Note: the PDK is modified. The flow below ran on ASAP7 with modified .lib files, in which the cells' delays, pin capacitances and power were randomly rescaled. The results are therefore not those of the original ASAP7. The other PDK files (.lef, .gds, wire RC) are unchanged.

File: config.mk
export PLATFORM = asap7
export DESIGN_NAME = keypad_entry
export DESIGN_NICKNAME = d
export VERILOG_FILES = /design/src/rtl/keypad_entry.sv
export SDC_FILE = /design/constraint.sdc
export NUM_CORES = 1
export LEC_CHECK = 0
export BC_NLDM_LIB_FILES = /design/modified/asap7sc7p5t_AO_RVT_FF_nldm_211120.lib /design/modified/asap7sc7p5t_INVBUF_RVT_FF_nldm_220122.lib /design/modified/asap7sc7p5t_OA_RVT_FF_nldm_211120.lib /design/modified/asap7sc7p5t_SIMPLE_RVT_FF_nldm_211120.lib /design/modified/asap7sc7p5t_SEQ_RVT_FF_nldm_220123.lib
export BUFFER_PORTS_ARGS = -buffer_cell BUFx2_ASAP7_75t_R
export CELL_PAD_IN_SITES_DETAIL_PLACEMENT = 1
export CELL_PAD_IN_SITES_GLOBAL_PLACEMENT = 2
export CORE_ASPECT_RATIO = 0.7
export CORE_MARGIN = 2
export CORE_UTILIZATION = 36
export CORNER = BC
export DETAILED_ROUTE_END_ITERATION = 8
export GPL_TIMING_DRIVEN = 0
export PLACE_DENSITY = 0.77
export SLEW_MARGIN = 20
export SYNTH_ARGS = -nofsm -noshare
export SYNTH_HDL_FRONTEND = slang
export SYNTH_SLANG_ARGS = --single-unit
File: constraint.sdc
# times in ps, capacitances in fF
create_clock -name clk -period 470 [get_ports clk]
set_input_delay 0 -clock clk [delete_from_list [all_inputs] [get_ports clk]]
set_output_delay 0 -clock clk [all_outputs]
set_load 3 [all_outputs]
File: src/rtl/keypad_entry.sv
// 4x4 keypad scanner with debounce feeding a four-function calculator entry FSM.
// Produces two BCD-entered operands, an operation code and a one-cycle start pulse.
module keypad_entry #(
  parameter int SCAN_DIV = 1000,
  parameter int DEBOUNCE = 50000
) (
  input  logic        clk,
  input  logic        rst,
  input  logic [3:0]  row,
  output logic [3:0]  col,
  output logic        key_valid,
  output logic [3:0]  key_code,
  output logic [13:0] op1,
  output logic [13:0] op2,
  output logic [1:0]  operation,
  output logic        start,
  output logic [15:0] entry_bcd
);

  localparam int CNT_MAX = (SCAN_DIV > DEBOUNCE) ? SCAN_DIV : DEBOUNCE;
  localparam int CNT_W   = $clog2(CNT_MAX);
  localparam logic [CNT_W-1:0] SCAN_LAST = CNT_W'(SCAN_DIV - 1);
  localparam logic [CNT_W-1:0] DEB_LAST  = CNT_W'(DEBOUNCE - 1);

  typedef enum logic [1:0] {SCAN, DEBOUNCE_PRESS, WAIT_RELEASE} scan_state_e;
  typedef enum logic [1:0] {OP1, OP2, DONE} entry_state_e;

  scan_state_e      scan_q;
  entry_state_e     entry_q;
  logic [3:0]       row_meta_q, rs_q, pat_q;
  logic [1:0]       col_idx_q;
  logic [CNT_W-1:0] cnt_q;
  logic             key_valid_q, start_q;
  logic [3:0]       key_code_q;
  logic [13:0]      op1_q, op2_q;
  logic [1:0]       operation_q;
  logic [15:0]      bcd_q;
  logic [2:0]       digits_q;
  logic [3:0]       key_dec;

  // Key code for the latched row pattern on the frozen column.
  function automatic logic [3:0] decode_key(input logic [3:0] pat, input logic [1:0] c);
    logic [1:0] r;
    logic [3:0] code;
    r = 2'd0;
    case (pat)
      4'b1101: r = 2'd1;
      4'b1011: r = 2'd2;
      4'b0111: r = 2'd3;
      default: r = 2'd0;
    endcase
    case ({r, c})
      4'h0: code = 4'd1;   4'h1: code = 4'd2;  4'h2: code = 4'd3;  4'h3: code = 4'd10;
      4'h4: code = 4'd4;   4'h5: code = 4'd5;  4'h6: code = 4'd6;  4'h7: code = 4'd11;
      4'h8: code = 4'd7;   4'h9: code = 4'd8;  4'hA: code = 4'd9;  4'hB: code = 4'd12;
      4'hC: code = 4'd14;  4'hD: code = 4'd0;  4'hE: code = 4'd15; default: code = 4'd13;
    endcase
    return code;
  endfunction

  function automatic logic [13:0] append_digit(input logic [13:0] v, input logic [3:0] d);
    return v * 14'd10 + {10'd0, d};
  endfunction

  assign key_dec = decode_key(pat_q, col_idx_q);

  always_ff @(posedge clk) begin
    if (rst) begin
      row_meta_q  <= 4'h0;
      rs_q        <= 4'h0;
      scan_q      <= SCAN;
      col_idx_q   <= 2'd0;
      cnt_q       <= '0;
      pat_q       <= 4'hF;
      key_valid_q <= 1'b0;
      key_code_q  <= 4'd0;
    end else begin
      // NOTE: non-blocking (<=) for every register so all flops update from pre-edge values.
      row_meta_q  <= row;
      rs_q        <= row_meta_q;
      key_valid_q <= 1'b0;
      unique case (scan_q)
        SCAN: begin
          if (cnt_q == SCAN_LAST) begin
            cnt_q <= '0;
            if ($onehot(~rs_q)) begin
              pat_q  <= rs_q;
              scan_q <= DEBOUNCE_PRESS;
            end else begin
              col_idx_q <= col_idx_q + 2'd1;
            end
          end else begin
            cnt_q <= cnt_q + 1'b1;
          end
        end
        DEBOUNCE_PRESS: begin
          if (rs_q != pat_q) begin
            scan_q    <= SCAN;
            col_idx_q <= col_idx_q + 2'd1;
            cnt_q     <= '0;
          end else if (cnt_q == DEB_LAST) begin
            key_valid_q <= 1'b1;
            key_code_q  <= key_dec;
            scan_q      <= WAIT_RELEASE;
            cnt_q       <= '0;
          end else begin
            cnt_q <= cnt_q + 1'b1;
          end
        end
        WAIT_RELEASE: begin
          if (rs_q != 4'hF) begin
            cnt_q <= '0;
          end else if (cnt_q == DEB_LAST) begin
            scan_q    <= SCAN;
            col_idx_q <= col_idx_q + 2'd1;
            cnt_q     <= '0;
          end else begin
            cnt_q <= cnt_q + 1'b1;
          end
        end
        default: scan_q <= SCAN;
      endcase
    end
  end

  always_ff @(posedge clk) begin
    if (rst) begin
      entry_q     <= OP1;
      op1_q       <= 14'd0;
      op2_q       <= 14'd0;
      operation_q <= 2'b00;
      bcd_q       <= 16'h0;
      digits_q    <= 3'd0;
      start_q     <= 1'b0;
    end else begin
      start_q <= 1'b0;
      if (key_valid_q) begin
        if (key_code_q <= 4'd9) begin
          if (entry_q == DONE) begin
            op1_q    <= {10'd0, key_code_q};
            op2_q    <= 14'd0;
            bcd_q    <= {12'h0, key_code_q};
            digits_q <= 3'd1;
            entry_q  <= OP1;
          end else if (digits_q != 3'd4) begin
            if (entry_q == OP1) op1_q <= append_digit(op1_q, key_code_q);
            else                op2_q <= append_digit(op2_q, key_code_q);
            bcd_q    <= {bcd_q[11:0], key_code_q};
            digits_q <= digits_q + 3'd1;
          end
        end else begin
          case (key_code_q)
            4'd14: begin
              op1_q       <= 14'd0;
              op2_q       <= 14'd0;
              operation_q <= 2'b00;
              bcd_q       <= 16'h0;
              digits_q    <= 3'd0;
              entry_q     <= OP1;
            end
            4'd15: begin
              if (entry_q == OP2 && digits_q != 3'd0) begin
                start_q <= 1'b1;
                entry_q <= DONE;
              end
            end
            default: begin
              // Codes 10..13 map to operations 0..3.
              if (entry_q == OP1) begin
                operation_q <= key_code_q[1:0] - 2'd2;
                op2_q       <= 14'd0;
                bcd_q       <= 16'h0;
                digits_q    <= 3'd0;
                entry_q     <= OP2;
              end else if (entry_q == OP2 && digits_q == 3'd0) begin
                operation_q <= key_code_q[1:0] - 2'd2;
              end
            end
          endcase
        end
      end
    end
  end

  assign col       = ~(4'b0001 << col_idx_q);
  assign key_valid = key_valid_q;
  assign key_code  = key_code_q;
  assign op1       = op1_q;
  assign op2       = op2_q;
  assign operation = operation_q;
  assign start     = start_q;
  assign entry_bcd = bcd_q;

endmodule

File: asap7_excerpts/config.mk
# Excerpt of asap7/config.mk
# A value set with ?= is a default, which the design's own settings replace.
export DONT_USE_CELLS          = *x1p*_ASAP7* *xp*_ASAP7*
export DONT_USE_CELLS          += SDF* ICG*
export IO_PLACER_H             ?= M4
export IO_PLACER_V             ?= M5
export PLACE_DENSITY ?= 0.60
export MIN_ROUTING_LAYER       ?= M2
export MIN_CLK_ROUTING_LAYER   ?= M4
export MAX_ROUTING_LAYER       ?= M7
File: asap7_excerpts/tech.lef
# Excerpt of asap7/lef/asap7_tech_1x_201209.lef
LAYER M2
  TYPE ROUTING ;
  DIRECTION HORIZONTAL ;
  WIDTH 0.018 ;
  PITCH 0.045 0.036 ;
END M2
LAYER M3
  TYPE ROUTING ;
  DIRECTION VERTICAL ;
  PITCH 0.036 ;
  WIDTH 0.018 ;
END M3
LAYER M4
  TYPE ROUTING ;
  DIRECTION HORIZONTAL ;
  PITCH 0.048 ;
  WIDTH 0.024 ;
END M4
LAYER M5
  TYPE ROUTING ;
  DIRECTION VERTICAL ;
  PITCH 0.048 ;
  WIDTH 0.024 ;
END M5
LAYER M6
  TYPE ROUTING ;
  DIRECTION HORIZONTAL ;
  PITCH 0.064 ;
  WIDTH 0.032 ;
END M6
LAYER M7
  TYPE ROUTING ;
  DIRECTION VERTICAL ;
  PITCH 0.064 ;
  WIDTH 0.032 ;
  TYPE ROUTING ;
  DIRECTION VERTICAL ;
END M7
# Excerpt of asap7/lef/asap7sc7p5t_28_R_1x_220121a.lef
SITE asap7sc7p5t
  CLASS CORE ;
  SIZE 0.054 BY 0.270 ;
END asap7sc7p5t
File: asap7_excerpts/setRC.tcl
# Excerpt of asap7/setRC.tcl
# Resistance in kohm and capacitance in fF, per um of wire. Final timing uses extracted values instead.
set_layer_rc -layer M2 -resistance 4.62311E-02 -capacitance 1.84542E-01
set_layer_rc -layer M3 -resistance 3.63251E-02 -capacitance 1.53955E-01
set_layer_rc -layer M4 -resistance 2.03083E-02 -capacitance 1.89434E-01
set_layer_rc -layer M5 -resistance 1.93005E-02 -capacitance 1.71593E-01
set_layer_rc -layer M6 -resistance 1.18619E-02 -capacitance 1.76146E-01
set_layer_rc -layer M7 -resistance 1.25311E-02 -capacitance 1.47030E-01
set_wire_rc -signal -resistance 3.23151E-02 -capacitance 1.73323E-01
set_wire_rc -clock -resistance 5.13971E-02 -capacitance 1.44549E-01
File: asap7_excerpts/modified/cells.lib
/* modified .lib (not the original values) */
/* An excerpt, not the whole library; the values are the modified ones that the flow read. Cells:
   for some kinds of gate, the type with the most total area after synthesis of run 1. Some cells of
   the worst setup path after layout of run 1 are included. Delay tables are given for some arcs of
   that path, cut to the rows and columns near its slews and loads. Where several tables fit an
   arc's edges, the slowest sets its delay; tables that set no delay on this path are left out. The
   other tables are samples, cut to their first index points. All files have the units and
   conditions of the first. Other cells, attributes and tables are omitted. */
/* /design/modified/asap7sc7p5t_AO_RVT_FF_nldm_211120.lib (modified) */
library (asap7sc7p5t_AO_RVT_FF_nldm_211120) {
  delay_model : table_lookup;
  capacitive_load_unit (1,ff);
  leakage_power_unit : "1pW";
  time_unit : "1ps";
  voltage_unit : "1V";
  input_threshold_pct_fall : 50;
  input_threshold_pct_rise : 50;
  nom_voltage : 0.77;
  output_threshold_pct_fall : 50;
  output_threshold_pct_rise : 50;
  slew_lower_threshold_pct_fall : 10;
  slew_lower_threshold_pct_rise : 10;
  slew_upper_threshold_pct_fall : 90;
  slew_upper_threshold_pct_rise : 90;
  lu_table_template (delay_template_7x7_x1) {
    variable_1 : input_net_transition;
    variable_2 : total_output_net_capacitance;
  }
  cell (AO21x1_ASAP7_75t_R) {
    area : 0.08748;
    leakage_power () {
      value : 84.4756;
    }
    pin (Y) {
      direction : output;
      function : "(A1 * A2) + (B)";
      max_capacitance : 46.08;
    }
    pin (A1) {
      direction : input;
      capacitance : 0.843211;
    }
    pin (A2) {
      direction : input;
      capacitance : 0.862475;
    }
    pin (B) {
      direction : input;
      capacitance : 0.86287;
    }
  }
  cell (AO32x1_ASAP7_75t_R) {
    area : 0.11664;
    pin (Y) {
      direction : output;
      function : "(A1 * A2 * A3) + (B1 * B2)";
      max_capacitance : 46.08;
      timing () {
        related_pin : "B2";
        timing_sense : positive_unate;
        timing_type : combinational;
        when : "(A1 * A2 * !A3 * B1)";
        cell_rise (delay_template_7x7_x1) {
          index_1 ("5, 10");
          index_2 ("0.72, 1.44, 2.88");
          values ( \
            "19.9894, 23.3212, 28.8958", \
            "21.1015, 24.4297, 30.0001" \
          );
        }
      }
    }
    pin (A1) {
      direction : input;
      capacitance : 0.756069;
    }
    pin (A2) {
      direction : input;
      capacitance : 0.638842;
    }
    pin (A3) {
      direction : input;
      capacitance : 0.703729;
    }
    pin (B1) {
      direction : input;
      capacitance : 0.660836;
    }
    pin (B2) {
      direction : input;
      capacitance : 0.602601;
    }
  }
}
/* /design/modified/asap7sc7p5t_INVBUF_RVT_FF_nldm_220122.lib (modified) */
library (asap7sc7p5t_INVBUF_RVT_FF_nldm_211120) {
  lu_table_template (delay_template_7x7_x1) {
    variable_1 : input_net_transition;
    variable_2 : total_output_net_capacitance;
  }
  cell (BUFx2_ASAP7_75t_R) {
    area : 0.0729;
    leakage_power () {
      value : 52.1872;
    }
    pin (Y) {
      direction : output;
      function : "A";
      max_capacitance : 92.16;
    }
    pin (A) {
      direction : input;
      capacitance : 0.698221;
    }
  }
  cell (BUFx3_ASAP7_75t_R) {
    area : 0.08748;
    pin (Y) {
      direction : output;
      function : "A";
      max_capacitance : 92.16;
      timing () {
        related_pin : "A";
        timing_sense : positive_unate;
        timing_type : combinational;
        cell_rise (delay_template_7x7_x1) {
          index_1 ("20, 40");
          index_2 ("5.76, 11.52");
          values ( \
            "23.2496, 29.2507", \
            "27.429, 33.5353" \
          );
        }
      }
    }
    pin (A) {
      direction : input;
      capacitance : 0.839151;
    }
  }
  cell (INVx1_ASAP7_75t_R) {
    area : 0.04374;
    leakage_power () {
      value : 38.4871;
    }
    pin (Y) {
      direction : output;
      function : "!A";
      max_capacitance : 46.08;
      timing () {
        related_pin : "A";
        timing_sense : negative_unate;
        timing_type : combinational;
        cell_rise (delay_template_7x7_x1) {
          index_1 ("5, 10");
          index_2 ("0.72, 1.44, 2.88");
          values ( \
            "6.12619, 8.45559, 13.0169", \
            "7.86955, 10.4392, 14.98" \
          );
        }
      }
    }
    pin (A) {
      direction : input;
      capacitance : 0.854645;
    }
  }
}
/* /design/modified/asap7sc7p5t_OA_RVT_FF_nldm_211120.lib (modified) */
library (asap7sc7p5t_OA_RVT_FF_nldm_211120) {
  lu_table_template (delay_template_7x7_x1) {
    variable_1 : input_net_transition;
    variable_2 : total_output_net_capacitance;
  }
  cell (OA21x2_ASAP7_75t_R) {
    area : 0.10206;
    leakage_power () {
      value : 112.473;
    }
    pin (Y) {
      direction : output;
      function : "(A1 * B) + (A2 * B)";
      max_capacitance : 92.16;
      timing () {
        related_pin : "A1";
        timing_sense : positive_unate;
        timing_type : combinational;
        cell_rise (delay_template_7x7_x1) {
          index_1 ("5, 10, 20");
          index_2 ("1.44, 2.88");
          values ( \
            "14.8333, 17.2333", \
            "16.2193, 18.6199", \
            "18.8767, 21.2526" \
          );
        }
      }
    }
    pin (A1) {
      direction : input;
      capacitance : 0.630724;
    }
    pin (A2) {
      direction : input;
      capacitance : 0.66146;
    }
    pin (B) {
      direction : input;
      capacitance : 0.649047;
    }
  }
}
/* /design/modified/asap7sc7p5t_SIMPLE_RVT_FF_nldm_211120.lib (modified) */
library (asap7sc7p5t_SIMPLE_RVT_FF_nldm_250407) {
  lu_table_template (delay_template_7x7) {
    variable_1 : input_net_transition;
    variable_2 : total_output_net_capacitance;
  }
  power_lut_template (power_template_7x7) {
    variable_1 : input_transition_time;
    variable_2 : total_output_net_capacitance;
  }
  cell (AND2x2_ASAP7_75t_R) {
    area : 0.08748;
    cell_leakage_power : 106.012;
    leakage_power () {
      value : 106.012;
    }
    pin (Y) {
      direction : output;
      function : "(A * B)";
      max_capacitance : 92.16;
    }
    pin (A) {
      direction : input;
      capacitance : 0.74084;
    }
    pin (B) {
      direction : input;
      capacitance : 0.755884;
    }
  }
  cell (AND5x1_ASAP7_75t_R) {
    area : 0.11664;
    pin (Y) {
      direction : output;
      function : "(A * B * C * D * E)";
      max_capacitance : 368.64;
      timing () {
        related_pin : "C";
        timing_sense : positive_unate;
        timing_type : combinational;
        cell_rise (delay_template_7x7) {
          index_1 ("20, 40, 80");
          index_2 ("5.76, 11.52, 23.04");
          values ( \
            "40.8851, 55.5252, 83.5748", \
            "43.51, 58.1997, 86.2593", \
            "47.3584, 62.269, 90.4884" \
          );
        }
      }
    }
    pin (A) {
      direction : input;
      capacitance : 0.741173;
    }
    pin (B) {
      direction : input;
      capacitance : 0.682561;
    }
    pin (C) {
      direction : input;
      capacitance : 0.68071;
    }
    pin (D) {
      direction : input;
      capacitance : 0.680288;
    }
    pin (E) {
      direction : input;
      capacitance : 0.734131;
    }
  }
  cell (FAx1_ASAP7_75t_R) {
    area : 0.20412;
    cell_leakage_power : 159.973;
    leakage_power () {
      value : 159.973;
    }
    pin (CON) {
      direction : output;
      function : "(!A * !B) + (!A * !CI) + (!B * !CI)";
      max_capacitance : 46.08;
      timing () {
        related_pin : "B";
        timing_sense : negative_unate;
        timing_type : combinational;
        when : "(!A * CI)";
        cell_rise (delay_template_7x7) {
          index_1 ("20, 40");
          index_2 ("5.76, 11.52, 23.04");
          values ( \
            "62.5009, 102.728, 182.795", \
            "71.1277, 111.434, 191.553" \
          );
        }
      }
    }
    pin (SN) {
      direction : output;
      function : "(A * B * !CI) + (A * !B * CI) + (!A * B * CI) + (!A * !B * !CI)";
      max_capacitance : 46.08;
    }
    pin (A) {
      direction : input;
      capacitance : 2.41107;
    }
    pin (B) {
      direction : input;
      capacitance : 2.64554;
    }
    pin (CI) {
      direction : input;
      capacitance : 1.94852;
    }
  }
  cell (NAND2x1_ASAP7_75t_R) {
    area : 0.08748;
    cell_leakage_power : 43.8137;
    leakage_power () {
      value : 43.8137;
    }
    pin (Y) {
      direction : output;
      function : "(!A) + (!B)";
      max_capacitance : 46.08;
      timing () {
        related_pin : "A";
        timing_sense : negative_unate;
        timing_type : combinational;
        cell_rise (delay_template_7x7) {
          index_1 ("5, 10, 20");
          index_2 ("0.72, 1.44");
          values ( \
            "6.5917, 8.29362", \
            "7.98488, 9.69697", \
            "10.4502, 12.4873" \
          );
        }
      }
    }
    pin (A) {
      direction : input;
      capacitance : 1.25162;
    }
    pin (B) {
      direction : input;
      capacitance : 1.25344;
    }
  }
  cell (NOR2x1_ASAP7_75t_R) {
    area : 0.08748;
    cell_leakage_power : 45.8729;
    leakage_power () {
      value : 45.8729;
    }
    pin (Y) {
      direction : output;
      function : "(!A * !B)";
      max_capacitance : 46.08;
      timing () {
        related_pin : "A";
        timing_sense : negative_unate;
        timing_type : combinational;
        cell_rise (delay_template_7x7) {
          index_1 ("5, 10, 20");
          index_2 ("0.72, 1.44");
          values ( \
            "6.10934, 7.81028", \
            "7.20671, 8.96194", \
            "8.62048, 10.7132" \
          );
        }
      }
      internal_power () {
        related_pin : "B";
        rise_power (power_template_7x7) {
          index_1 ("5, 10");
          index_2 ("0.72, 1.44");
          values ( \
            "0.576949, 0.590283", \
            "0.562125, 0.573182" \
          );
        }
      }
    }
    pin (A) {
      direction : input;
      capacitance : 1.14391;
    }
    pin (B) {
      direction : input;
      capacitance : 1.1594;
    }
  }
  cell (OR3x1_ASAP7_75t_R) {
    area : 0.08748;
    cell_leakage_power : 63.3418;
    leakage_power () {
      value : 63.3418;
    }
    pin (Y) {
      direction : output;
      function : "(A) + (B) + (C)";
      max_capacitance : 46.08;
      timing () {
        related_pin : "C";
        timing_sense : positive_unate;
        timing_type : combinational;
        cell_rise (delay_template_7x7) {
          index_1 ("40, 80, 160, 320");
          index_2 ("0.72, 1.44, 2.88");
          values ( \
            "21.1826, 23.7134, 28.4158", \
            "25.714, 28.3315, 33.0597", \
            "30.9062, 33.6993, 38.5065", \
            "36.0447, 39.2626, 44.3795" \
          );
        }
      }
    }
    pin (A) {
      direction : input;
      capacitance : 0.764823;
    }
    pin (B) {
      direction : input;
      capacitance : 0.717429;
    }
    pin (C) {
      direction : input;
      capacitance : 0.756134;
    }
  }
  cell (XNOR2x2_ASAP7_75t_R) {
    area : 0.16038;
    cell_leakage_power : 177.52;
    leakage_power () {
      value : 177.52;
    }
    pin (Y) {
      direction : output;
      function : "(A * B) + (!A * !B)";
      max_capacitance : 92.16;
      timing () {
        related_pin : "A";
        timing_sense : negative_unate;
        timing_type : combinational;
        when : "!B";
        cell_fall (delay_template_7x7) {
          index_1 ("20, 40, 80");
          index_2 ("1.44, 2.88");
          values ( \
            "28.2334, 30.7988", \
            "31.4746, 34.0404", \
            "35.9253, 38.4857" \
          );
        }
      }
      internal_power () {
        related_pin : "B";
        rise_power (power_template_7x7) {
          index_1 ("5, 10");
          index_2 ("1.44, 2.88");
          values ( \
            "1.57595, 1.60082", \
            "1.56089, 1.58428" \
          );
        }
      }
    }
    pin (A) {
      direction : input;
      capacitance : 1.29869;
    }
    pin (B) {
      direction : input;
      capacitance : 1.21721;
    }
  }
}
/* /design/modified/asap7sc7p5t_SEQ_RVT_FF_nldm_220123.lib (modified) */
library (asap7sc7p5t_SEQ_RVT_FF_nldm_220123) {
  lu_table_template (delay_template_7x7) {
    variable_1 : input_net_transition;
    variable_2 : total_output_net_capacitance;
  }
  power_lut_template (passive_power_template_7x1) {
    variable_1 : input_transition_time;
  }
  cell (DFFHQNx1_ASAP7_75t_R) {
    area : 0.2916;
    leakage_power () {
      value : 114.53;
    }
    pin (QN) {
      direction : output;
      function : "IQN";
      max_capacitance : 46.08;
      timing () {
        related_pin : "CLK";
        timing_sense : non_unate;
        timing_type : rising_edge;
        cell_rise (delay_template_7x7) {
          index_1 ("20, 40");
          index_2 ("1.44, 2.88, 5.76");
          values ( \
            "63.8988, 72.3396, 86.4726", \
            "69.6522, 78.0901, 92.2214" \
          );
        }
      }
    }
    pin (CLK) {
      direction : input;
      capacitance : 0.709934;
      internal_power () {
        when : "(!D * !QN)";
        fall_power (passive_power_template_7x1) {
          index_1 ("5, 10");
          values ( \
            "0.846728, 0.839893" \
          );
        }
      }
    }
    pin (D) {
      direction : input;
      capacitance : 0.845036;
    }
    ff (IQN,IQNN) {
      clocked_on : "CLK";
      next_state : "!D";
    }
  }
}
(results with the modified .lib)
Yosys cells after proc, flatten, opt, wreduce, memory -nomap -nowiden
Memories as Yosys holds them, arrays and structs flattened. A register that Yosys moved wholly into a read port is not among the register bits.
Index checks and enable logic that the tools add are counted.
Widths: inputs -> output; s select.
{"block": "classes", "addsub": 9, "mul": 2, "order_cmp": 1, "n_eq_ne": 28, "shifts": 1, "n_mux": 50, "bitwise_logic": 7, "reduce_logical": 22}
{"operator": "$mux 14", "count": 10}
{"operator": "$mux 16", "count": 8}
{"operator": "$pmux 16 s3", "count": 1}
{"operator": "$mux 2", "count": 17}
{"operator": "$pmux 16 s2", "count": 1}
{"operator": "$add 14x4->14", "count": 2}
{"operator": "$mul 14x3->13 const B", "count": 2}
{"operator": "$pmux 14 s2", "count": 1}
{"operator": "$pmux 2 s3", "count": 3}
{"operator": "$add 16x1->16 const B", "count": 1}
{"operator": "$eq 16x10->1 const B", "count": 1}
{"operator": "$eq 16x16->1 const B", "count": 1}
{"operator": "$eq 4x4->1 const B", "count": 4}
{"operator": "$reduce_and 4->1", "count": 4}
{"operator": "$ne 2x2->1 const B", "count": 7}
{"operator": "$mux 3", "count": 4}
{"operator": "$ne 3x3->1 const B", "count": 4}
{"operator": "$reduce_bool 3->1", "count": 4}
{"operator": "$reduce_and 5->1", "count": 2}
{"operator": "$not 4->4", "count": 2}
{"operator": "$pmux 2 s2", "count": 2}
{"operator": "$ne 3x1->1 const B", "count": 2}
{"operator": "$pmux 3 s2", "count": 1}
{"operator": "$reduce_and 3->1", "count": 2}
{"operator": "other kinds (24)", "count": 34}
{"block": "totals", "reg_bits": 85, "mem_bits_ro": 64, "input_bits": 6, "out_inout_bits": 56, "wordCells": 135, "mem_count": 1}
{"name": "(name not given)", "depth": 16, "width": 4, "read_ports": 1, "rd_ports_with_merged_regs": 1, "wr": 0, "line": "52", "rtl": "case ({r, c})"}

Logic depth before layout (Yosys ltp)
Gate-level depths: netlist of run 1.
{"block": "depth", "word_depth": 7, "depth_mapped": 15, "ltp_nobuf": 13}

Worst setup path after synthesis of run 1
OpenSTA, ideal clock, no wires.
{"block": "synth_path", "kind": "register -> register", "startpoint": "register op1_q[8], in the netlist op1[8]", "endpoint": "register op1_q[13], in the netlist op1[13]", "setup_ps": 17.3, "arrival_time_ps": 482.0, "required_ps": 452.7, "setup_slack_ps": -29.3, "stages_incl_launch_ff": 13, "n_path_buf": 0, "synth_period_minus_slack_ps": 499.3, "cell_sequence": "DFFHQNx1 > INVx1 > FAx1 > NOR2x1 > AND3x1 > NOR2x1 > FAx1 > XNOR2x2 > XNOR2x2 > XNOR2x2 > AND3x1 > AOI211x1 > OR3x1"}
{"block": "synth_between", "elab_chain_cells": 6}
{"item": "start: declaration", "line": "35", "rtl": "logic [13:0] op1_q, op2_q;"}
{"item": "start signal: assignment", "line": "140", "rtl": "op1_q <= {10'd0, key_code_q};"}
{"item": "start signal: assignment", "line": "146", "rtl": "if (entry_q == OP1) op1_q <= append_digit(op1_q, key_code_q);"}
{"item": "$mul 14x3->13", "line": "62", "rtl": "return v * 14'd10 + {10'd0, d};"}
{"item": "$add 14x4->14", "line": "62"}
{"item": "$mux 14", "line": "146"}
{"item": "$mux 14", "line": "145", "rtl": "end else if (digits_q != 3'd4) begin"}
{"item": "$mux 14", "line": "139", "rtl": "if (entry_q == DONE) begin"}
{"item": "$mux 14", "line": "138", "rtl": "if (key_code_q <= 4'd9) begin"}
Every way passes these cells. The select of a mux whose other input is x is not followed.
A chain may end at the register's enable or synchronous reset.

Final worst setup path of run 1
{"block": "layout_path", "startpoint": "register op2_q[1], in the netlist op2[1]", "endpoint": "register op2_q[11], in the netlist op2[11]"}
{"block": "layout_between", "elab_chain_cells": 6}
{"item": "start: declaration", "line": "35"}
{"item": "start signal: assignment", "line": "147", "rtl": "else op2_q <= append_digit(op2_q, key_code_q);"}
{"item": "$mul 14x3->13", "line": "62"}
{"item": "$add 14x4->14", "line": "62"}
{"item": "$mux 14", "line": "146"}
{"item": "$mux 14", "line": "145"}
{"item": "$mux 14", "line": "139"}
{"item": "$mux 14", "line": "138"}
Every way passes these cells. The select of a mux whose other input is x is not followed.

Cells and area after synthesis of run 1, for the excerpt's cell types
{"cell": "DFFHQNx1", "count": 89, "total_area_um2": 25.952}
{"cell": "XNOR2x2", "count": 49, "total_area_um2": 7.859}
{"cell": "NOR2x1", "count": 48, "total_area_um2": 4.199}
{"cell": "AND2x2", "count": 45, "total_area_um2": 3.937}
{"cell": "INVx1", "count": 88, "total_area_um2": 3.849}
{"cell": "AO21x1", "count": 42, "total_area_um2": 3.674}
{"cell": "AO32x1", "count": 30, "total_area_um2": 3.499}
{"cell": "NAND2x1", "count": 40, "total_area_um2": 3.499}
{"cell": "OA21x2", "count": 33, "total_area_um2": 3.368}
{"cell": "OR3x1", "count": 36, "total_area_um2": 3.149}
{"cell": "BUFx2", "count": 35, "total_area_um2": 2.552}
{"cell": "FAx1", "count": 7, "total_area_um2": 1.429}
{"cell": "BUFx3", "count": 9, "total_area_um2": 0.787}
{"cell": "AND5x1", "count": 4, "total_area_um2": 0.467}
{"cell": "types not in the excerpt (31)", "count": 225, "total_area_um2": 26.929}
{"cell": "total", "count": 780, "total_area_um2": 95.149}

Slew, load and delay along the final worst setup path of run 1
With extracted wires. A load is pins plus wire; the timer also models wire resistance, so a delay can differ from the table's value at that load.
{"block": "layout_path_start", "kind": "register -> register", "launch_clock_arrival_ps": 62.9}
{"cell": "DFFHQNx1", "pins": "CLK to QN", "edges": "rise to rise", "wire_delay_in_ps": 0.0, "in_slew_ps": 32.7, "load_fF": 1.66, "cell_delay_ps": 68.8}
{"cell": "BUFx3", "pins": "A to Y", "edges": "rise to rise", "wire_delay_in_ps": 0.1, "in_slew_ps": 28.9, "load_fF": 10.92, "cell_delay_ps": 30.0}
{"cell": "XNOR2x2", "pins": "A to Y", "edges": "rise to fall", "wire_delay_in_ps": 0.3, "in_slew_ps": 30.0, "load_fF": 2.25, "cell_delay_ps": 31.2}
{"cell": "OR3x1", "pins": "C to Y", "edges": "fall to fall", "wire_delay_in_ps": 0.1, "in_slew_ps": 11.0, "load_fF": 2.72, "cell_delay_ps": 32.2}
{"cell": "FAx1", "pins": "B to CON", "edges": "fall to rise", "wire_delay_in_ps": 0.2, "in_slew_ps": 22.8, "load_fF": 5.99, "cell_delay_ps": 65.0}
{"cell": "OR3x1", "pins": "C to Y", "edges": "rise to rise", "wire_delay_in_ps": 0.5, "in_slew_ps": 115.4, "load_fF": 2.79, "cell_delay_ps": 35.1}
{"cell": "AND3x1", "pins": "B to Y", "edges": "rise to rise", "wire_delay_in_ps": 0.2, "in_slew_ps": 24.2, "load_fF": 1.54, "cell_delay_ps": 21.2}
{"cell": "OA21x2", "pins": "A1 to Y", "edges": "rise to rise", "wire_delay_in_ps": 0.2, "in_slew_ps": 13.0, "load_fF": 1.46, "cell_delay_ps": 17.0}
{"cell": "OA211x2", "pins": "C to Y", "edges": "rise to rise", "wire_delay_in_ps": 0.1, "in_slew_ps": 9.5, "load_fF": 2.58, "cell_delay_ps": 21.6}
{"cell": "AND3x1", "pins": "C to Y", "edges": "rise to rise", "wire_delay_in_ps": 0.5, "in_slew_ps": 13.1, "load_fF": 4.15, "cell_delay_ps": 26.2}
{"cell": "AND5x1", "pins": "C to Y", "edges": "rise to rise", "wire_delay_in_ps": 0.5, "in_slew_ps": 27.4, "load_fF": 4.98, "cell_delay_ps": 39.4}
{"cell": "XOR2x2", "pins": "B to Y", "edges": "rise to rise", "wire_delay_in_ps": 0.9, "in_slew_ps": 35.0, "load_fF": 0.75, "cell_delay_ps": 30.4}
{"cell": "AO32x1", "pins": "B2 to Y", "edges": "rise to rise", "wire_delay_in_ps": 0.1, "in_slew_ps": 8.6, "load_fF": 0.94, "cell_delay_ps": 21.8}
{"block": "layout_path_end", "arrival_time_ps": 506.4, "required_ps": 520.0, "setup_slack_ps": 13.5}

(results with the modified .lib)
==> results of run 1 <==
==> metrics by stage <==
stage	total power, mW	setup WS (ps)	area, um2
after detailed placement	0.364	-28.9	102
after CTS	0.609	14.6	108
after global placement	0.363	-21.5	102
after global routing	0.620	1.47	108
final	0.606	13.5	108
after floorplan	0.360	1.66	95.2
==> power groups by stage <==
| stage | clock [mW] | sequential [mW] | combinational (mW) |
|---|---|---|---|
| finish | 0.251 | 0.334 | 0.0213 |
| floorplan | 0 | 0.346 | 0.0132 |
| CTS | 0.254 | 0.334 | 0.0213 |
| global placement | 0 | 0.347 | 0.0169 |
| global route | 0.264 | 0.334 | 0.0223 |
| detailed placement | 0 | 0.347 | 0.0170 |
==> timing repair <==
action | in CTS | in global routing
setup endpoints to repair | 3 | 0
endpoints found under the hold margin | 26 | 0
setup buffers | 2 | 0
hold buffers | 23 | 0
==> sequential cells by signal (all words and copies together) (netlist names), 3 cells and up <==
signal / flops
rs_q: 4
digits_q: 3
cnt_q: 16
pat_q: 4
row_meta_q: 4
op1: 14
entry_bcd: 16
op2: 14
key_code: 4
==> cell usage in the layout (no fill, tap or decap), drive strengths merged, types with 5 or more instances in the layout <==
cell       n
BUF      144
INV       94
DFFHQN    89
XNOR2     51
NOR2      50
AND2      46
AND3      45
AO21      42
NAND2     40
OR3       37
OA21      33
AO32      30
OR2       26
OA211     21
XOR2      19
AOI21     15
OAI21     14
OR4        8
AND4       8
MAJ        7
FA         7
AO22       6
NOR3       6
CKINVDC    6
AO221      5
==> area by class of cell <==
class	count	area (um2)	area share, %
timing repair buffer	86	6.30	5.85
buffer	48	3.83	3.56
inverter	94	4.23	3.93
sequential	89	26.0	24.1
clock buffer	10	1.24	1.15
tap	98	2.86	2.66
clock inverter	6	2.04	1.90
multi-input combinational	549	61.2	56.8
==> worst paths after layout <==
path	slack [ps]	to
max reg2reg	14	op2[11]$_SDFFE_PP0P_
max	14	op2[11]$_SDFFE_PP0P_
min	7	op1[12]$_SDFFE_PP0P_
min reg2reg	51	rs_q[3]$_SDFF_PP0_
==> per-layer routing <==
metal,share of wire (%),vias up,track usage [%]
M1,-,2841,-
M5,1.8,0,1.08
M7,0,-,0
M2,45,4057,16.0
M4,6.5,50,2.10
M3,47,274,13.0
M6,0,0,0
==> kinds of logic (layout without fill, tap and decap cells) <==
family / after synthesis / after routing / share of synthesized area, %
simple gates: 277 / 277 / 27.0
compound gates: 188 / 188 / 23.0
buf+inv: 142 / 244 / 8.44
flops: 89 / 89 / 27.3
xor+xnor: 70 / 70 / 11.8
fa+ha+maj: 14 / 14 / 2.47
==> worst register-to-register path: stages (launching register included) <==
cell and delay [ps]:
DFFHQNx1 69, BUFx3 30, XNOR2x2 32, OR3x1 32
FAx1 65, OR3x1 36, AND3x1 21, OA21x2 17
OA211x2 22, AND3x1 27, AND5x1 40, XOR2x2 31
AO32x1 22
==> flow_metrics.tcl, run 1 <==
set metrics [dict create \
    syn_area_um2 95.1 \
    crit_path_max_fanout 10 \
    seq_area_frac_synth_pct 27.3 \
    clkTransAtPathRegs_ps 34 \
    cp.depth 12 \
    core.rowCount 49 \
    ff2ff_path_depth 12 \
    drtAntennaViolNets 0 \
    crit_family "simple AND/OR/NAND/NOR gates" \
    root_buffer "BUFx4" \
    drv_slew 0 \
    dp_hpwl_um 1780 \
    critPathKind "flip-flop to flip-flop" \
    cts_resized 0 \
    drc_errors 0 \
    grt_overflow_total 0 \
    whs_path_depth 6 \
    grt_start_max_net_pins 19 \
    yosysWarnings 1 \
    coreArea_um2 256 \
    drt-pass1-iter-count 4 \
    postSynthAreaPerCell_um2 0.122 \
    cts_buffers 9 \
    hp-start "rst" \
    dieHeight_um 17.6 \
    syn2layout_area_growth_pct 13.1 \
    r2r_start "op2[1]$_SDFFE_PP0P_" \
    p_clk_share_pct 41.4 \
    die_w_um 23.4 \
    combPwrFrac_pct 3.5 \
    layout-drive-gt1-share_pct 42.1 \
    worstPathRequired_ps 520 \
    postSynth.asyncResetShare_pct 0 \
    vias_per_cell 7.37 \
    synth_flop_cell "DFFHQNx1" \
    io_pins 62 \
    hold_ws_ps 7.25 \
    synthTopCellsByCount "DFFHQNx1, INVx1, XNOR2x2, NOR2x1" \
    io_buffers 61 \
    rsz0062_at_grt "false" \
    fmax_mhz 2190 \
    n_antenna_cell 0 \
    irDropWorstVdd_v 0.00188 \
    outcome "finished, final reports clean" \
    leakagePower_nw 69.5 \
    synth_fp_nets 793 \
    ys_seq_elements 89 \
    pwr-share-seq_pct 55.1 \
    dp_cells 939 \
    skew_ps 5.80 \
    finalSetupViolCount 0 \
    slew_headroom_pct 63.9 \
    totalWireLength_um 2290 \
    clock_sinks 89 \
    h-tree-depth 3 \
    power.internal_uw 430 \
    hold_path_class "primary input to flip-flop" \
    crit_path_end_kind "flip-flop" \
    fin_cells 980 \
    cp-start-kind "flip-flop" \
    wl_m2_um 1030 \
    crit_chain "BUFx3 > XNOR2x2 > OR3x1 > FAx1 > OR3x1 > AND3x1 > OA21x2 > OA211x2 > AND3x1 > AND5x1 > XOR2x2 > AO32x1" \
    synth_area_leaders "DFFHQNx1, XNOR2x2, NOR2x1, AND2x2, AND3x1" \
    p_switching_uw 176 \
    clock_path_buffers 2 \
    synth.most_common_cell "DFFHQNx1" \
    cts_tree "built" \
    powerDensity_nw_per_um2 5630 \
    fin_util_pct 42.1 \
    cpPeakStageDelay_ps 69 \
    crit_slowest_cell "DFFHQNx1" \
    maxCapViolCount 0 \
    vias 7222 \
    layout.nets 890 \
    syn_inst 780 \
    tns_ps 0 \
    ys_types 45 \
    grt_first_pass_wirelength_um 3600 \
    first_iter_violations 197 \
    tightest_slew_ps 115 \
    grt_pass1_vias 6921 \
    critical_path_arrival_ps 506 \
    yosysTopAreaCellShare_pct 27.3 \
    crit_path_start "op2[1]$_SDFFE_PP0P_" \
    p_sw_share_pct 29.1 \
    yosys.area.top_type "DFFHQNx1" \
    gp_congestion 0.558 \
    fill_cells 1671 \
    min_period_ps 456 \
    wl_per_cell_um 2.34 \
    critPathBufInv 1 \
    finalHoldViolCount 0 \
    grtUsageTotal_pct 6.65 \
    clk_latency_ps 64 \
    start_util_pct 37.2 \
    finalCritPeriodShare_pct 97.1 \
    dr_wl_m4_um 148 \
    dieArea_um2 412 \
    dr_wl_m3_um 1070 \
]
Power figures use the tool's default switching activity.
==> run 2, diff against run 1 <==
--- a/config.mk
+++ b/config.mk
@@ -7,11 +7,9 @@
 export LEC_CHECK = 0
 export BC_NLDM_LIB_FILES = /design/modified/asap7sc7p5t_AO_RVT_FF_nldm_211120.lib /design/modified/asap7sc7p5t_INVBUF_RVT_FF_nldm_220122.lib /design/modified/asap7sc7p5t_OA_RVT_FF_nldm_211120.lib /design/modified/asap7sc7p5t_SIMPLE_RVT_FF_nldm_211120.lib /design/modified/asap7sc7p5t_SEQ_RVT_FF_nldm_220123.lib
 export BUFFER_PORTS_ARGS = -buffer_cell BUFx2_ASAP7_75t_R
-export CELL_PAD_IN_SITES_DETAIL_PLACEMENT = 1
-export CELL_PAD_IN_SITES_GLOBAL_PLACEMENT = 2
 export CORE_ASPECT_RATIO = 0.7
 export CORE_MARGIN = 2
-export CORE_UTILIZATION = 36
+export CORE_UTILIZATION = 55
 export CORNER = BC
 export DETAILED_ROUTE_END_ITERATION = 8
 export GPL_TIMING_DRIVEN = 0
(results with the modified .lib)
==> flow_metrics.tcl, run 2 (synthesized netlist as in run 1, its figures left out) <==
set metrics [dict create \
    cts_tree "built" \
    holdPathEnd "row_meta_q[3]$_SDFF_PP0_" \
    dieArea_um2 296 \
    worstPathRequired_ps 517 \
    clkTransAtPathRegs_ps 35 \
    vias 7228 \
    dp_hpwl_um 1530 \
    outcome "finished, final reports clean" \
    io_buffers 61 \
    r2r_slack_ps 15 \
    leakagePower_nw 69.5 \
    grt_pass1_vias 6585 \
    drc_errors 0 \
    n_antenna_cell 0 \
    reg2reg_to "op2[11]$_SDFFE_PP0P_" \
    crit_path_start "op2[1]$_SDFFE_PP0P_" \
    whs_path_depth 7 \
    vias_per_cell 7.51 \
    root_buffer "BUFx4" \
    clk_latency_ps 64 \
    finalCritPeriodShare_pct 96.8 \
    critPathKind "flip-flop to flip-flop" \
    final_common_cell "BUFx2" \
    irDropWorstVdd_v 0.00290 \
    grtUsageTotal_pct 7.95 \
    cts_buffers 9 \
    power_uw 606 \
    finalHoldViolCount 0 \
    hold_path_class "primary input to flip-flop" \
    cp-start-kind "flip-flop" \
    coreArea_um2 169 \
    crit_path_end_kind "flip-flop" \
    critical_path_arrival_ps 502 \
    drtAntennaViolNets 0 \
    drt-pass1-iter-count 4 \
    start_util_pct 56.3 \
    setup_slack_ps 15.3 \
    die_w_um 19.7 \
    layout-drive-gt1-share_pct 42.1 \
    ff2ff_path_depth 12 \
    finalSetupViolCount 0 \
    syn2layout_area_growth_pct 12.0 \
    layout.nets 890 \
    first_iter_violations 190 \
    rsz0062_at_grt "false" \
    tightest_slew_ps 117 \
    drv_slew 0 \
    h-tree-depth 3 \
    grt_overflow_total 0 \
    grt_start_max_net_pins 18 \
    tns_ps 0 \
    mostFrequentLayoutCells "BUFx2, DFFHQNx1, INVx1" \
    dp_slack_ps -23.1 \
    min_period_ps 455 \
    hp-start "row[3]" \
    gp_congestion 0.581 \
    io_pins 62 \
    powerDensity_nw_per_um2 5690 \
    fmax_mhz 2200 \
    crit_path_max_fanout 10 \
    skew_ps 6.78 \
    totalWireLength_um 1990 \
    hold_ws_ps 7.82 \
    r2r_start "op2[1]$_SDFFE_PP0P_" \
    slew_headroom_pct 63.3 \
    clock_path_buffers 2 \
    core.rowCount 40 \
    grt_first_pass_wirelength_um 3180 \
    wl_per_cell_um 2.07 \
    dieHeight_um 15.0 \
    maxCapViolCount 0 \
    clock_sinks 89 \
]
==> run 2: per-layer routing <==
layer	up-vias	wire length [um]	GRT usage [%]
M1	2842	-	-
M2	3914	787	18.7
M3	425	967	16.1
M4	47	194	2.17
M5	0	39	1.42
M6	0	0	0
M7	-	0	0
==> run 2: where the power goes <==
group	switching, mW	leakage, nW	internal, mW	total [mW]
Clock	0.151	1.44	0.100	0.252
Sequential	0.00268	11.0	0.331	0.334
Combinational	0.0109	57.0	0.0101	0.0210
==> run 2: timing repair <==
item,in CTS,in global routing
endpoints found under the setup margin,2,0
hold buffers,23,0
setup buffers,2,0
resized for setup,0,0
endpoints found under the hold margin,26,0
==> run 2: how the worst max path moves through the flow <==
stage / end / slack, ps / depth (start not counted)
3_5_place_dp: op1[13]$_SDFFE_PP0P_ / -23 / 13
5_1_grt: op2[11]$_SDFFE_PP0P_ / 9 / 12
3_3_place_gp: op1[13]$_SDFFE_PP0P_ / -16 / 13
6_report: op2[11]$_SDFFE_PP0P_ / 15 / 12
2_1_floorplan: op1[13]$_SDFFE_PP0P_ / 2 / 13
4_1_cts: op2[11]$_SDFFE_PP0P_ / 17 / 12
==> run 2: cell type report <==
type | instances | area (um2)
Fill cell | 861 | 62.5
Sequential cell | 89 | 26.0
Clock inverter | 5 | 1.21
Tap cell | 80 | 2.33
Multi-Input combinational cell | 549 | 61.2
Inverter | 94 | 4.23
Timing Repair Buffer | 86 | 6.30
Clock buffer | 11 | 1.56
Buffer | 48 | 3.83
==> run 2: critical path, cell delays in order (launching register included) <==
cell	delay, ps
DFFHQNx1	68
BUFx3	30
XNOR2x2	31
OR3x1	32
FAx1	65
OR3x1	35
AND3x1	21
OA21x2	17
OA211x2	21
AND3x1	26
AND5x1	39
XOR2x2	30
AO32x1	22
==> run 2: stage by stage <==
stage | cell area (um2) | instances | utilization (%)
finish | 107 | 962 | 63.0
global route | 107 | 962 | 63.0
CTS | 107 | 962 | 63.0
detailed placement | 102 | 921 | 60.3
global placement | 102 | 921 | 60.3
floorplan | 95.2 | 780 | -
==> run 3, diff against run 2 <==
--- a/config.mk
+++ b/config.mk
@@ -5,15 +5,16 @@
 export SDC_FILE = /design/constraint.sdc
 export NUM_CORES = 1
 export LEC_CHECK = 0
+export ABC_AREA = 1
 export BC_NLDM_LIB_FILES = /design/modified/asap7sc7p5t_AO_RVT_FF_nldm_211120.lib /design/modified/asap7sc7p5t_INVBUF_RVT_FF_nldm_220122.lib /design/modified/asap7sc7p5t_OA_RVT_FF_nldm_211120.lib /design/modified/asap7sc7p5t_SIMPLE_RVT_FF_nldm_211120.lib /design/modified/asap7sc7p5t_SEQ_RVT_FF_nldm_220123.lib
 export BUFFER_PORTS_ARGS = -buffer_cell BUFx2_ASAP7_75t_R
 export CORE_ASPECT_RATIO = 0.7
 export CORE_MARGIN = 2
-export CORE_UTILIZATION = 55
+export CORE_UTILIZATION = 50
 export CORNER = BC
 export DETAILED_ROUTE_END_ITERATION = 8
 export GPL_TIMING_DRIVEN = 0
-export PLACE_DENSITY = 0.77
+export PLACE_DENSITY = 0.73
 export SLEW_MARGIN = 20
 export SYNTH_ARGS = -nofsm -noshare
 export SYNTH_HDL_FRONTEND = slang
(results with the modified .lib)
==> flow_metrics.tcl, run 3 <==
set metrics [dict create \
    syn_inst 824 \
    final_common_cell "INVx1" \
    drt-pass1-iter-count 4 \
    grtUsageTotal_pct 6.72 \
    outcome "finished, final reports clean" \
    slew_headroom_pct 55.9 \
    syn_area_um2 94.3 \
    clock_path_buffers 2 \
    yosysWarnings 1 \
    grt_overflow_total 0 \
    start_util_pct 52.1 \
    powerDensity_nw_per_um2 5450 \
    whs_path_depth 6 \
    grt-busiest-layer "M2" \
    synth_area_leaders "DFFHQNx1, NAND2x1, NOR2x1, INVx1, XOR2x2" \
    n_antenna_cell 0 \
    vias 6637 \
    die_w_um 20.4 \
    cts_buffers 9 \
    postSynth.asyncResetShare_pct 0 \
    gp_congestion 0.546 \
    cts_tree "built" \
    dieArea_um2 316 \
    yosysTopAreaCellShare_pct 27.5 \
    ys_types 35 \
    grtUsagem4_pct 2.42 \
    skew_ps 5.40 \
    crit_path_end_kind "flip-flop" \
    finalCritPeriodShare_pct 94.0 \
    totalWireLength_um 1740 \
    wl_per_cell_um 1.72 \
    critical_path_arrival_ps 493 \
    cp-start-kind "flip-flop" \
    seq_area_frac_synth_pct 27.5 \
    io_buffers 60 \
    layout.nets 935 \
    synthTopCellsByCount "INVx1, NAND2x1, NOR2x1, DFFHQNx1, AND2x2" \
    maxCapViolCount 0 \
    clk_latency_ps 62 \
    irDropWorstVdd_v 0.00318 \
    crit_path_max_fanout 5 \
    layout-drive-gt1-share_pct 34.2 \
    mostFrequentLayoutCells "INVx1, BUFx2, NAND2x1" \
    fmax_mhz 2260 \
    synth.most_common_cell "INVx1" \
    core.rowCount 41 \
    dp_hpwl_um 1380 \
    leakagePower_nw 66.4 \
    root_buffer "BUFx4" \
    critPathKind "flip-flop to flip-flop" \
    drtAntennaViolNets 0 \
    yosys.area.top_type "DFFHQNx1" \
    synth_fp_nets 837 \
    worstPathRequired_ps 521 \
    m2_usage_pct 16.7 \
    tns_ps 0 \
    synth_flop_cell "DFFHQNx1" \
    min_period_ps 442 \
    coreArea_um2 181 \
    drv_slew 0 \
    hold_path_class "primary input to flip-flop" \
    clock_sinks 89 \
    rsz0062_at_grt "false" \
    postSynthAreaPerCell_um2 0.114 \
    power_uw 573 \
    clkTransAtPathRegs_ps 30 \
    ys_seq_elements 89 \
    fin_util_pct 58.1 \
    grt_pass1_vias 5983 \
    cts_resized 0 \
    gr-usage-m3_pct 12.7 \
    ff2ff_path_depth 11 \
    finalSetupViolCount 0 \
    finalHoldViolCount 0 \
    grt_first_pass_wirelength_um 2830 \
    tightest_slew_ps 141 \
    h-tree-depth 3 \
    first_iter_violations 95 \
    dieHeight_um 15.5 \
    drc_errors 0 \
    vias_per_cell 6.58 \
    grt_start_max_net_pins 17 \
    syn2layout_area_growth_pct 11.5 \
    io_pins 62 \
]
[run 3: final timing paths]
kind | from | to | slack, ps
worst min register to register | row_meta_q[3]$_SDFF_PP0_ | rs_q[3]$_SDFF_PP0_ | 51
worst max-delay path | op1[6]$_SDFFE_PP0P_ | op1[13]$_SDFFE_PP0P_ | 28
worst max register to register | op1[6]$_SDFFE_PP0P_ | op1[13]$_SDFFE_PP0P_ | 28
worst min-delay path | rst | op2[6]$_SDFFE_PP0P_ | 11
[run 3: logic make-up (layout without fill, tap and decap cells)]
logic type      after synthesis  count (layout)  share of synthesized area [%]
simple gates                356             356                           34.6
xor+xnor                     59              59                           10.0
buf+inv                     161             264                           8.79
compound gates              152             152                           17.5
fa+ha+maj                     7               7                           1.51
flops                        89              89                           27.5
[run 3: per-layer routing]
layer | routed length (um) | vias up | share of wire [%]
M1 | - | 2780 | -
M2 | 774 | 3556 | 44
M3 | 799 | 253 | 46
M4 | 137 | 48 | 7.9
M5 | 28 | 0 | 1.6
M6 | 0 | 0 | 0
M7 | 0 | - | 0
[run 3: what timing repair did]
item,CTS,global route
endpoints found under the hold margin,26,0
setup buffers,2,0
hold buffers,25,0
setup endpoints to repair,2,0
[run 3: metrics by stage]
stage / hold WS, ps / cell area [um2] / worst slack (ps) / instances
5_1_grt: 9.37 / 105 / 10.4 / 1009
4_1_cts: 7.97 / 105 / 28.8 / 1009
2_1_floorplan: -3.24 / 94.3 / 12.2 / 824
6_report: 10.6 / 105 / 28.3 / 1009
3_3_place_gp: 10.1 / 101 / -9.68 / 966
3_5_place_dp: 10.3 / 101 / -13.1 / 966
[run 3: final cells by class]
cell class	count	area [um2]
clock buffers	10	1.24
flip-flops and latches	89	26.0
repair buffers	87	6.37
fillers	1030	76.0
inverters	134	6.04
plain buffers	27	2.26
multi-input cells	574	60.1
well taps	82	2.39
clock inverters	6	0.816
[run 3: where the power goes]
group          internal [mW]  switching [mW]  total [mW]
Combinational        0.00903          0.0106      0.0197
Clock                 0.0793           0.141       0.220
Sequential             0.331         0.00190       0.333
[run 3: critical path, stage by stage, from the launching register on]
cell,delay [ps]
DFFHQNx1,89
INVx1,45
FAx1,101
NOR2x1,18
AOI21x1,22
FAx1,56
BUFx3,25
NAND3x1,19
NOR2x1,15
AND2x2,18
OAI21x1,8
AND2x2,14
